--- src/rtl/chess_pkg.sv ---
// Shared definitions for the move generator: piece/colour codes, move-word
// layout and the sequencer state encoding.
package chess_pkg;

  localparam int MOVE_W    = 15;
  localparam int FIELD_W   = 3;
  localparam int PIECE_LSB = 0;
  localparam int DST_Y_LSB = 3;
  localparam int DST_X_LSB = 6;
  localparam int SRC_Y_LSB = 9;
  localparam int SRC_X_LSB = 12;

  typedef logic [MOVE_W-1:0] move_t;

  typedef enum logic [2:0] {
    EMPTY   = 3'd0,
    PAWN    = 3'd1,
    KNIGHT  = 3'd2,
    BISHOP  = 3'd3,
    ROOK    = 3'd4,
    QUEEN   = 3'd5,
    KING    = 3'd6,
    NOTUSED = 3'd7
  } piece_e;

  typedef enum logic {
    WHITE = 1'b0,
    BLACK = 1'b1
  } color_e;

  typedef enum logic [2:0] {
    ST_IDLE  = 3'd0,
    ST_LOAD  = 3'd1,
    ST_PROP  = 3'd2,
    ST_DRAIN = 3'd3,
    ST_FIN   = 3'd4
  } state_e;

  function automatic piece_e move_piece(input move_t m);
    return piece_e'(m[PIECE_LSB +: FIELD_W]);
  endfunction

endpackage

--- src/rtl/rr_arbiter.sv ---
// Round-robin arbiter over the column FIFOs; search starts at the pointer and
// the pointer moves just past each granted column.
module rr_arbiter #(
  parameter int NCOL = 8
) (
  input  logic                     clk,
  input  logic                     rst_n,
  input  logic                     clr,
  input  logic                     en,
  input  logic [NCOL-1:0]          req,
  output logic [NCOL-1:0]          grant,
  output logic [$clog2(NCOL)-1:0]  grant_idx,
  output logic                     grant_vld
);

  localparam int PW = $clog2(NCOL);

  logic [PW-1:0] rr_ptr;
  logic          found;

  always_comb begin
    found     = 1'b0;
    grant_idx = '0;
    for (int k = 0; k < NCOL; k++) begin
      int idx;
      idx = int'(rr_ptr) + k;
      if (idx >= NCOL) idx = idx - NCOL;
      if (!found && req[idx]) begin
        found     = 1'b1;
        grant_idx = PW'(idx);
      end
    end
  end

  always_comb begin
    grant     = '0;
    grant_vld = en && found;
    if (grant_vld) grant[grant_idx] = 1'b1;
  end

  always_ff @(posedge clk or negedge rst_n) begin
    if (!rst_n) begin
      rr_ptr <= '0;
    end else if (clr) begin
      rr_ptr <= '0;
    end else if (grant_vld) begin
      if (int'(grant_idx) == NCOL - 1) rr_ptr <= '0;
      else                             rr_ptr <= grant_idx + PW'(1);
    end
  end

endmodule

--- src/rtl/move_gen_ctrl.sv ---
// Sweep sequencer: launches one propagation sweep, drains the column move
// FIFOs through a round-robin arbiter and stores the moves in the move-list RAM.
module move_gen_ctrl
  import chess_pkg::*;
#(
  parameter int NCOL        = 8,
  parameter int PROP_CYCLES = 7,
  parameter int ML_AW       = 8
) (
  input  logic                     clk,
  input  logic                     rst_n,
  input  logic                     start,
  output logic                     newboard,
  input  logic [NCOL-1:0]          col_valid,
  input  logic [NCOL*MOVE_W-1:0]   col_move,
  output logic [NCOL-1:0]          col_pop,
  output logic                     ml_wr_en,
  output logic [ML_AW-1:0]         ml_wr_addr,
  output logic [MOVE_W-1:0]        ml_wr_data,
  output logic [ML_AW:0]           move_count,
  output logic                     busy,
  output logic                     done,
  output logic                     overflow
);

  localparam int PW           = $clog2(NCOL);
  localparam int CW           = $clog2(PROP_CYCLES + 1);
  localparam int QUIET_CYCLES = 2;

  state_e         state;
  logic [CW-1:0]  prop_cnt;
  logic [1:0]     quiet_cnt;

  logic           arb_en;
  logic           sweep_clr;
  logic [PW-1:0]  grant_idx;
  logic           grant_vld;
  move_t          gnt_move;

  assign arb_en    = (state == ST_PROP) || (state == ST_DRAIN);
  assign sweep_clr = (state == ST_IDLE) && start;
  assign gnt_move  = col_move[int'(grant_idx)*MOVE_W +: MOVE_W];

  rr_arbiter #(
    .NCOL (NCOL)
  ) u_arb (
    .clk       (clk),
    .rst_n     (rst_n),
    .clr       (sweep_clr),
    .en        (arb_en),
    .req       (col_valid),
    .grant     (col_pop),
    .grant_idx (grant_idx),
    .grant_vld (grant_vld)
  );

  // Sequencer: newboard, busy and done are registered alongside the state.
  always_ff @(posedge clk or negedge rst_n) begin
    if (!rst_n) begin
      state     <= ST_IDLE;
      newboard  <= 1'b0;
      busy      <= 1'b0;
      done      <= 1'b0;
      prop_cnt  <= '0;
      quiet_cnt <= '0;
    end else begin
      case (state)
        ST_IDLE: begin
          if (start) begin
            state    <= ST_LOAD;
            newboard <= 1'b1;
            busy     <= 1'b1;
          end
        end
        ST_LOAD: begin
          newboard <= 1'b0;
          prop_cnt <= CW'(PROP_CYCLES - 1);
          state    <= ST_PROP;
        end
        ST_PROP: begin
          if (prop_cnt == '0) begin
            state     <= ST_DRAIN;
            quiet_cnt <= '0;
          end else begin
            prop_cnt <= prop_cnt - CW'(1);
          end
        end
        ST_DRAIN: begin
          // Two consecutive empty cycles cover the cells' FIFO write latency.
          if (col_valid != '0) begin
            quiet_cnt <= '0;
          end else if (int'(quiet_cnt) == QUIET_CYCLES - 1) begin
            state <= ST_FIN;
            done  <= 1'b1;
          end else begin
            quiet_cnt <= quiet_cnt + 2'd1;
          end
        end
        ST_FIN: begin
          done  <= 1'b0;
          busy  <= 1'b0;
          state <= ST_IDLE;
        end
        default: begin
          state    <= ST_IDLE;
          newboard <= 1'b0;
          busy     <= 1'b0;
          done     <= 1'b0;
        end
      endcase
    end
  end

  // Write stage: one cycle after a pop; moves beyond capacity are dropped.
  always_ff @(posedge clk or negedge rst_n) begin
    if (!rst_n) begin
      ml_wr_en   <= 1'b0;
      ml_wr_addr <= '0;
      ml_wr_data <= '0;
      move_count <= '0;
      overflow   <= 1'b0;
    end else begin
      ml_wr_en <= 1'b0;
      if (sweep_clr) begin
        move_count <= '0;
        overflow   <= 1'b0;
      end else if (grant_vld) begin
        if (!move_count[ML_AW]) begin
          ml_wr_en   <= 1'b1;
          ml_wr_addr <= move_count[ML_AW-1:0];
          ml_wr_data <= gnt_move;
          move_count <= move_count + (ML_AW+1)'(1);
        end else begin
          overflow <= 1'b1;
        end
      end
    end
  end

endmodule
--- config.mk ---
export PLATFORM = ihp-sg13g2
export DESIGN_NAME = move_gen_ctrl
export DESIGN_NICKNAME = d
export VERILOG_FILES = /design/src/rtl/chess_pkg.sv /design/src/rtl/rr_arbiter.sv /design/src/rtl/move_gen_ctrl.sv
export SDC_FILE = /design/constraint.sdc
export NUM_CORES = 1
export LEC_CHECK = 0
export BUFFER_PORTS_ARGS = -buffer_cell sg13g2_buf_4
export CORE_ASPECT_RATIO = 1.75
export CORE_MARGIN = 30
export CORE_UTILIZATION = 47
export DETAILED_ROUTE_END_ITERATION = 6
export PLACE_DENSITY = 0.74
export SLEW_MARGIN = 20
export SYNTH_ARGS = -nofsm -noshare
export SYNTH_HDL_FRONTEND = slang
export SYNTH_SLANG_ARGS = --single-unit
--- constraint.sdc ---
create_clock -name clk -period 1.91 [get_ports clk]
set_input_delay 0 -clock clk [delete_from_list [all_inputs] [get_ports clk]]
set_output_delay 0 -clock clk [all_outputs]
set_load 0.05 [all_outputs]
==> impl_results.md, run 1 <==
* Pre-antenna DRT Iters at 5
* Tcrit/Tclk final at 109%
* Core area at 16000 um^2
* Fin. max-slew vios at 0
* Total GRT Usage at under 10%
* Placed instance area at 10800 um^2
* Worst EP arrival at 2.08 ns
* DRC Markers at 0
* Final hold violation count at 0
* Vias per cell at 6.35
* CTS buffer count at 9
* Mapped Cells at 478
* Max Cap Viol at 0
* Metal4 routed wirelength at roughly 1300 um
* Final instance area at 11700 um^2
* Grt ovf at 0
* ANT cells at 0
* Synthesized area at between 7000 and 8000 um^2
* Synth area leader: dfrbpq_1
* Crit path time final at ~2.1 ns
* Syn Nets at 609
* Dpl hpwl at 20700 um
* Die height at 229 um
* Least-Margin Pin Slew at 0.265 ns
* Register Area at 2360 um^2
* FMAX at between 400 and 500 MHz
* Cell row count at 44
* Initial antenna violation count at 0
* CTS Hold Bufs at 0
* Total die area at roughly 36000 um^2
* DRT Metal2 WL at approximately 12000 um
* CTS tree: done
* Status: complete, but fails checks
* Final hold slack at 0.0335 ns
* Final setup fails at 25
* RSZ-0062 raised after global routing: yes
* H-tree depth at 3
* Area Overhead vs Synth at 53.1%
* I/O pin cnt at 176
* Ys Warns at 1
* Fin Clk Skew at 0.00435 ns
* Largest net degree at the start of global routing at 9
* Final Net Count at 906
* CTS Sinks at 48
* Die W at 156 um
* WL final at between 20000 and 30000 um
* WL per Instance at 32.7 um
* Vias in the first global route at around 4800
* Fill cells at about 730
* Worst Path Max Fanout at 7
* Metal3 routed WL at roughly 11000 um
* Max-fanout violation count at 0
* Post-DRT Antenna Nets at 0
* Via count at just under 5000
* Skew-Pair Late Insertion Delay at approximately 0.17 ns
* Worst Hold Class: in2async
* Slew margin rel. at 89.4%
* WP data required at between 1.5 and 2 ns
* Synth top area share at a little under a third
* WS Path Type: reg2out
* Critical Path Start Type: flip-flop
* Share of cells above drive strength 1 at a little over a third
* Synth Register Bits at 48
* CTS clk-pin slew, worst paths at roughly 0.03 ns
* Synth top area cells: dfrbpq_1 31%, mux2_1 19%, mux4_1 5.5%, a22oi_1 5.3%, nand3_1 5.2%
* Crit end category: output pin
* Final worst slack at -0.172 ns
* Multi-input logic area at between 4000 and 5000 um^2
* CTS root buf: buf_8
* Routability cong. at around 0.64
* Sequential share of the synthesized area at between 30% and 40%
* N_taps at 0
* Starting Density at 47.8%
* CTS Buffer Depth at 2
* Synthesized area per cell at ~16 um^2
* Failing checks: negative setup slack
* First-pass GRT wire length at 36800 um
* Port bufs at about 180
* Sum of negative setup slack at -3.08 ns
* Yosys cell types at 35
* 1st-iter DRT viols at between 300 and 400
cell families after synthesis:
kind of cell / after synthesis / synth area share (%)
AO/OA/AOI/OAI: 100 / 13.8
XOR/XNOR: 12 / 2.28
buffers and inverters: 61 / 8.87
flip-flops: 48 / 30.8
multiplexers: 91 / 24.6
AND/OR/NAND/NOR: 166 / 19.7
layer usage:
metal	part of all wire, %	up-vias	GRT usage [%]
Metal4	5.1	2	0.0637
Metal5	0.024	-	0
Metal1	-	2397	-
Metal2	49	2267	23.6
Metal3	46	240	15.0
synth_stat cells (all sizes together):
cell type	count
xnor2	3
and4	4
or2	10
mux2	80
a22oi	37
dfrbpq	48
and2	8
nand3b	5
a221oi	8
nand3	44
mux4	11
inv	15
and3	4
nand4	5
buf	46
nand2	23
a21o	8
nor4	5
nand2b	8
or4	1
xor2	9
nor2b	9
o21ai	27
a21oi	20
nor2	34
nor3	6
per-stage QoR:
stage / setup WS (ns) / util [%] / std cells
floorplan: -0.113 / - / 478
finish: -0.172 / 73.2 / 773
global route: -0.296 / 73.2 / 773
CTS: -0.0844 / 72.0 / 767
global placement: -0.138 / 67.6 / 736
detailed placement: -0.222 / 67.6 / 736
sequential cells by signal, summed over array words and instances (netlist names):
register and count:
move_count 9, newboard 1, quiet_cnt 2, overflow 1, ml_wr_en 1, done 1, u_arb.rr_ptr 3, busy 1
ml_wr_addr 8, state 3, prop_cnt 3, ml_wr_data 15
area by class of cell:
type                    count  area share [%]
clock buffers               9            1.82
inverters                  15           0.715
multi-input cells         369            40.3
flip-flops and latches     48            20.2
repair buffers            332            37.0
cells in the final DEF, fill, tap and decap left out, types with 2 or more instances in the layout:
cell type	synthesis	final
buf_4	9	176
buf_1	13	100
mux2_1	79	79
dfrbpq_1	48	45
nand3_1	44	44
a22oi_1	37	37
buf_8	8	33
nor2_1	33	27
o21ai_1	27	27
buf_2	15	27
nand2_1	23	19
a21oi_1	19	15
inv_1	15	14
mux4_1	11	11
or2_1	10	10
xor2_1	9	9
nor2b_1	9	9
a21o_1	8	8
a221oi_1	8	8
nor2_2	1	7
nand2b_1	7	7
and2_1	8	7
nand3b_1	5	5
a21oi_2	1	5
nand4_1	5	5
buf_16	1	5
and3_1	4	4
and4_1	4	4
nand2_2	0	4
nor3_2	0	4
xnor2_1	3	3
nor4_2	1	3
dfrbpq_2	0	3
nor4_1	4	2
nor3_1	6	2
critical path: stages (launching register included):
cell	delay, ns
dfrbpq_2	0.22
buf_8	0.10
buf_2	0.08
mux4_1	0.25
mux2_1	0.18
nor2_2	0.09
a221oi_1	0.07
nand2b_1	0.12
a22oi_1	0.16
buf_8	0.13
buf_4	0.11
o21ai_1	0.08
buf_2	0.11
nor2_2	0.09
buf_8	0.12
worst paths after layout:
check / slack [ns] / from / cells after the start / end
worst max register to register: -0.15 / u_arb.rr_ptr[1]$_DFFE_PN0P_ / 15 / ml_wr_data[9]$_DFFE_PN0P_
worst min register to register: 0.28 / quiet_cnt[1]$_DFFE_PN0P_ / 2 / quiet_cnt[1]$_DFFE_PN0P_
min in group clk: 0.12 / col_move[81] / 4 / ml_wr_data[6]$_DFFE_PN0P_
worst max-delay path: -0.17 / u_arb.rr_ptr[1]$_DFFE_PN0P_ / 14 / col_pop[3]
worst min-delay path: 0.03 / rst_n / 1 / ml_wr_addr[4]$_DFFE_PN0P_
max in group asynchronous: 1.25 / rst_n / 4 / state[1]$_DFFE_PN0P_
timing repair:
item	4_1_cts	5_1_grt
setup buffers	23	8
gates resized for setup	41	23
pin swaps	42	22
setup endpoints to repair	27	34
Power of run 1 is left out: the tool's default activity adds up to more than one toggle a clock period on the data nets, which glitch-free logic cannot reach.
==> run 2, diff against run 1 <==
Settings changed: ABC_AREA set to 1, CORE_UTILIZATION 47 to 50, PLACE_DENSITY 0.74 to 0.76.
Clock period 1.91 ns to 2.6 ns, I/O delays scaled along.
==> impl_results.md, run 2 <==
* Status: completed
* Die W at 152 um (-3.1%)
* Synthesized area per cell at 11.4 um^2 (-28%)
* Max Cap Viol at 0 (unchanged)
* CTS Hold Bufs at 0 (unchanged)
* Crit end category: flip-flop
* Synth top area cells: dfrbpq_1 32%, nand2_1 20%, nand3_1 10%, nor2_1 7.5%, a21oi_1 4.7%
* N_taps at 0 (unchanged)
* Finished Layout Cells at 852 (+10%)
* Crit path time final at around 2.4 ns
* Initial antenna violation count at 0 (unchanged)
* Tcrit/Tclk final at between 90% and 100%
* Metal3 usage at 14.2% (-0.75 points)
* Most common cell after layout, fill and taps aside: nand2_1
* CTS tree: done
* Syn Nets at 773 (+27%)
* Setup WS pre-CTS at 0.149 ns (+0.370 ns)
* Synth Flop Type: dfrbpq_1
* I/O pin cnt at 176 (unchanged)
* Final Net Count at 985 (+8.7%)
* Worst Hold Class: in2async
* H-tree depth at 3 (unchanged)
* Leading registers by flop count: ml_wr_data: 15 flops, move_count: 9 flops, ml_wr_addr: 8 flops
* WP buf/inv at 5 (-1)
* Fill cells at 787 (+8.0%)
* Synth top area share at 32.1% (+1.3 points)
* Sequential share of the synthesized area at 32.1% (+1.3 points)
* Max FFs per register at 15 (unchanged)
* Worst Path Max Fanout at 8 (+1)
* Worst EP arrival at 2.43 ns (+0.35 ns)
* Metal2 GRT Util at 26.7% (+3.1 points)
* Grt ovf at 0 (unchanged)
* Reg2reg path depth at 21 (+6)
* Routability cong. at 0.627 (-1.8%)
* Total GRT Usage at 9.85% (+0.42 points)
* Area Overhead vs Synth at 38.2%
* CTS root buf: buf_8
* Final worst slack at 0.227 ns (+0.399 ns)
* Max-fanout violation count at 0 (unchanged)
* Final hold violation count at 0 (unchanged)
* Critical path's slowest cell: dfrbpq_1
* Finished Core Util at 69.9% (-3.2 points)
* Final setup fails at 0 (-100%)
* Total die area at 33400 um^2 (-6.6%)
* First-pass GRT wire length at 35800 um (-2.8%)
* R2R Setup Slk at 0.23 ns (+0.38 ns)
* WL per Instance at 28.8 um (-12%)
* Most used cell, CP: nand2_1
* Cell row count at 42 (-4.5%)
* Fin Clk Skew at 0.00296 ns (-0.00138 ns)
* Biggest register: ml_wr_data
* Port bufs at 175 (unchanged)
* CTS Buffer Depth at 2 (unchanged)
* Core area at 14500 um^2 (-9.3%)
* Synth Register Bits at 48 (unchanged)
* CTS clk-pin slew, worst paths at 0.03 ns (about the same)
* WL final at 24500 um (-2.9%)
* Pre-antenna DRT Iters at 5 (unchanged)
* Critical Path Start Type: flip-flop
* DRC Markers at 0 (unchanged)
* CP Depth at 21 (+7)
* Synthesized area at 7330 um^2 (-3.9%)
* Largest net degree at the start of global routing at 9 (unchanged)
* Starting Density at 50.6% (+2.8 points)
* Ys Warns at 1 (unchanged)
* Vias in the first global route at 4724 (-2.2%)
* Most common library cells after synthesis: 204 x nand2_1, 82 x nand3_1, 76 x nor2_1
* Placed instance area at 9820 um^2 (-9.1%)
* WP data required at 2.66 ns (+0.75 ns)
* Cell Chain, Critical Path: inv_2 > buf_1 > nand2_1 > nand3_1 > nand2_1 > nor2_1 > nor2_1 > inv_1 > nor3_1 > nand3_1 > buf_1 > a21oi_1 > nor2_1 > nand2_2 > buf_1 > nand3_1 > nand2_1 > nor3_1 > nor2_1 > nand2_1 > nand2_1
* Metal4 Resource Use GR at 0.0959% (+0.032 points)
* 1st-iter DRT viols at 339 (-4.8%)
* ANT cells at 0 (unchanged)
* CTS buffer count at 9 (unchanged)
* Least-Margin Pin Slew at 0.325 ns (+0.0597 ns)
* Final instance area at 10100 um^2 (-13%)
* Post-DRT Antenna Nets at 0 (unchanged)
* Busiest grt layer: Metal2
* Mapped Cells at 642 (+34%)
* Vias per cell at 5.92 (-6.7%)
* Commonest non-fill, non-tap cells in the layout: 202 x nand2_1, 177 x buf_4, 82 x nand3_1
* Dpl hpwl at 21700 um (+4.7%)
* CP delay by family, top: simple AND/OR/NAND/NOR gates
* Top-count cell post-synth: nand2_1
* Die height at 220 um (-3.7%)
* Skew-Pair Late Insertion Delay at 0.18 ns (about the same)
* Share of cells above drive strength 1 at 26.8% (-8.3 points)
* Yosys cell types at 28 (-20%)
* Worst path max stage delay at 0.25 ns (about the same)
* FMAX at ~420 MHz
* Synth area leader: dfrbpq_1
* Fin. max-slew vios at 0 (unchanged)
* WS Path Type: reg2reg
* CTS Sinks at 48 (unchanged)
* Placed Cells incl. Taps at 836 (+14%)
* Via count at 5043 (+2.8%)
* Slew margin rel. at 87.0% (-2.4 points)
==> run 2: cell types whose count changed after synthesis, sizes merged, moves of 10 or more <==
| cell | previous run | this run |
|---|---|---|
| a22oi | 37 | 6 |
| mux2 | 80 | 0 |
| nand2 | 23 | 215 |
| or2 | 10 | 0 |
| nand3 | 44 | 82 |
| inv | 15 | 53 |
| nor2 | 34 | 81 |
| a21oi | 20 | 42 |
| nor2b | 9 | 34 |
| buf | 46 | 30 |
| mux4 | 11 | 0 |
==> run 2: routing by layer <==
metal	wire [um]	part of all wire, %
Metal5	0	0
Metal4	1540	6.3
Metal3	10200	42
Metal2	12800	52
==> run 2: stage by stage <==
stage               setup TNS (ns)  hold WS (ns)
floorplan                        0        0.0970
global placement                 0         0.212
detailed placement               0         0.210
CTS                              0        0.0203
global route              -0.00752        0.0194
finish                           0        0.0349
==> run 2: cell families after synthesis <==
family                    count (synthesis)  synth area share [%]
and+or+nand+nor                         432                  47.3
AOI/OAI and AO/OA                        75                  9.97
buffers and inverters                    83                  9.80
xor gates and xnor gates                  4                 0.792
DFF                                      48                  32.1
==> run 2: path summary, 6_finish.rpt <==
path	to	startpoint
setup / recovery	ml_wr_data[13]$_DFFE_PN0P_	u_arb.rr_ptr[0]$_DFFE_PN0P_
min in group clk	ml_wr_data[2]$_DFFE_PN0P_	col_move[47]
setup reg to reg	ml_wr_data[13]$_DFFE_PN0P_	u_arb.rr_ptr[0]$_DFFE_PN0P_
hold / removal	ml_wr_data[14]$_DFFE_PN0P_	rst_n
max in group asynchronous	state[2]$_DFFE_PN0P_	rst_n
hold reg to reg	quiet_cnt[1]$_DFFE_PN0P_	quiet_cnt[1]$_DFFE_PN0P_
==> run 2: what timing repair did <==
item,4_1_cts,5_1_grt
endpoints found under the setup margin,0,23
gates resized for setup,0,8
setup buffers,0,7
==> run 2: worst reg2reg max path, delay by kind of cell (launching register included) <==
family | cells | stage delay (ns)
simple gates | 15 | 1.33
compound gates | 1 | 0.07
flops | 1 | 0.25
buf+inv | 5 | 0.60
==> run 2: final cells by class <==
cell class,count,area (um^2),area share [%]
repair buffers,231,3000,29.6
flip-flops and latches,48,2350,23.2
clock buffers,9,212,2.10
inverters,53,296,2.92
multi-input cells,511,4270,42.2
Power of run 2 is left out for the same reason.
==> run 3, diff against run 2 <==
Settings changed: GPL_TIMING_DRIVEN set to 0.
Clock period 2.6 ns to 2.3 ns, I/O delays scaled along.
==> impl_results.md, run 3 (synthesis results as in run 2) <==
* Max-fanout violation count at 0 (unchanged)
* Final Net Count at 1072 (+8.8%)
* Grt ovf at 0 (unchanged)
* DRC Markers at 0 (unchanged)
* WS Path Type: reg2reg
* Final hold violation count at 0 (unchanged)
* 1st-iter DRT viols at 439 (+29%)
* Area Overhead vs Synth at 63.4%
* Core area at 14500 um^2 (unchanged)
* Worst EP arrival at 2.58 ns (+0.15 ns)
* Fill cells at 572 (-27%)
* H-tree depth at 3 (unchanged)
* Share of cells above drive strength 1 at 37.2% (+10 points)
* FMAX at 397 MHz (-5.9%)
* Least-Margin Pin Slew at 0.265 ns (-0.0601 ns)
* Final instance area at 12000 um^2 (+18%)
* RSZ-0062 raised after global routing: yes
* Skew-Pair Late Insertion Delay at 0.17 ns (about the same)
* WP data required at 2.36 ns (-0.30 ns)
* Starting Density at 50.6% (unchanged)
* Largest net degree at the start of global routing at 9 (unchanged)
* CTS buffer count at 9 (unchanged)
* Slew margin rel. at 89.4% (+2.4 points)
* WL final at 30100 um (+23%)
* CTS tree: done
* Total GRT Usage at 11.2% (+1.3 points)
* WL per Instance at 32.1 um (+11%)
* Cell Chain, Critical Path: buf_1 > xor2_1 > buf_4 > nand2_1 > nand2_2 > nand2_2 > nand2_2 > nor3_2 > buf_1 > nand3_1 > nand2_1 > nor2_1 > nand3_1 > nand2_2 > buf_8 > buf_16 > buf_2 > nand2_2 > buf_8 > o21ai_1 > nor2_1 > nor2_1 > nand2_1 > nand2_1
* Tcrit/Tclk final at 110% (+18 points)
* Initial antenna violation count at 0 (unchanged)
* Critical Path Start Type: flip-flop
* ANT cells at 0 (unchanged)
* Worst Path Max Fanout at 8 (unchanged)
* Vias in the first global route at 5150 (+9.0%)
* Final setup fails at 25 (+25)
* Port bufs at 175 (unchanged)
* Worst Hold Class: in2reg
* CTS Buffer Depth at 2 (unchanged)
* Status: complete, but fails checks
* Final worst slack at -0.221 ns (-0.448 ns)
* Biggest register: ml_wr_data
* CTS clk-pin slew, worst paths at 0.03 ns (about the same)
* I/O pin cnt at 176 (unchanged)
* Fin. max-slew vios at 0 (unchanged)
* CTS Sinks at 48 (unchanged)
* Most used cell, CP: nand2_2
* Routability cong. at 0.627 (about the same)
* Vias per cell at 6.19 (+4.6%)
* Worst path max stage delay at 0.21 ns (-0.04 ns)
* Leading registers by flop count: ml_wr_data: 15 flops, move_count: 9 flops, ml_wr_addr: 8 flops
* Dpl hpwl at 23000 um (+5.8%)
* Placed instance area at 10100 um^2 (+3.2%)
* Cell row count at 42 (unchanged)
* Most common cell after layout, fill and taps aside: buf_4
* CTS root buf: buf_8
* Failing checks: negative setup slack
* Post-DRT Antenna Nets at 0 (unchanged)
* Pre-antenna DRT Iters at 4 (-1)
* Max Cap Viol at 0 (unchanged)
* Via count at 5812 (+15%)
* Critical path's slowest cell: dfrbpq_2
* Total die area at 33400 um^2 (unchanged)
* N_taps at 0 (unchanged)
* Fin Clk Skew at 0.00379 ns (+0.000823 ns)
* Max FFs per register at 15 (unchanged)
* First-pass GRT wire length at 40100 um (+12%)
* Crit path time final at 2.52 ns (+0.148 ns)
* Crit end category: flip-flop
* Commonest non-fill, non-tap cells in the layout: 180 x buf_4, 176 x nand2_1, 82 x nand3_1
* Die W at 152 um (unchanged)
* Die height at 220 um (unchanged)
## run 3: cell count changes in the layout (fill, tap and decap cells not counted), sizes merged
cell,delta
buf,+87
## run 3: metrics by stage
stage	setup TNS, ns	util, %	hold WS (ns)	instances	worst slack, ns
after floorplan	0	-	0.0970	642	0.296
after global placement	-1.26	68.2	0.256	817	-0.129
after detailed placement	-24.49	70.0	0.260	853	-0.926
after CTS	-0.212	77.8	0.0771	911	-0.0545
after global routing	-7.89	82.7	0.0796	939	-0.373
final	-3.39	82.7	0.0761	939	-0.221
## run 3: path summary, 6_finish.rpt
path                                                  start                         to  slack [ns]  cells past startpoint
worst min register to register     quiet_cnt[1]$_DFFE_PN0P_   quiet_cnt[1]$_DFFE_PN0P_        0.28                      1
worst max register to register  u_arb.rr_ptr[1]$_DFFE_PN0P_  ml_wr_data[9]$_DFFE_PN0P_       -0.22                     24
min in group asynchronous                             rst_n       state[0]$_DFFE_PN0P_        0.22                      2
max in group asynchronous                             rst_n  ml_wr_data[8]$_DFFE_PN0P_        1.67                      3
worst min-delay path                                  start       newboard$_DFFE_PN0P_        0.08                      3
worst max-delay path            u_arb.rr_ptr[1]$_DFFE_PN0P_  ml_wr_data[9]$_DFFE_PN0P_       -0.22                     24
## run 3: what timing repair did
item                       in CTS  in global routing
resized for setup              99                 88
pin swaps                      23                 50
hold buffers                    0                  0
setup endpoints to repair      44                 44
setup buffers                  50                 32
## run 3: layout make-up
cell class / count / area, um^2 / share of cell area [%]
buffer: 27 / 474 / 3.95
clock buffer: 9 / 212 / 1.77
inverter: 53 / 312 / 2.61
multi-input combinational: 511 / 4510 / 37.7
sequential: 48 / 2360 / 19.7
timing repair buffer: 291 / 4110 / 34.3
## run 3: routing by layer
metal / wire length [um] / track usage (%) / up-vias / part of all wire [%]
Metal1: - / - / 2693 / -
Metal2: 14600 / 29.8 / 2683 / 48
Metal3: 12000 / 16.0 / 431 / 40
Metal4: 3470 / 0.713 / 5 / 12
Metal5: 25 / 0 / - / 0.083
## run 3: worst max-delay path, delay by kind of cell (launching register included)
kind | cells | cell delay [ns]
buf+inv | 7 | 0.74
xor+xnor | 1 | 0.18
flops | 1 | 0.21
simple gates | 15 | 1.18
compound gates | 1 | 0.08
Power of run 3 is left out for the same reason.
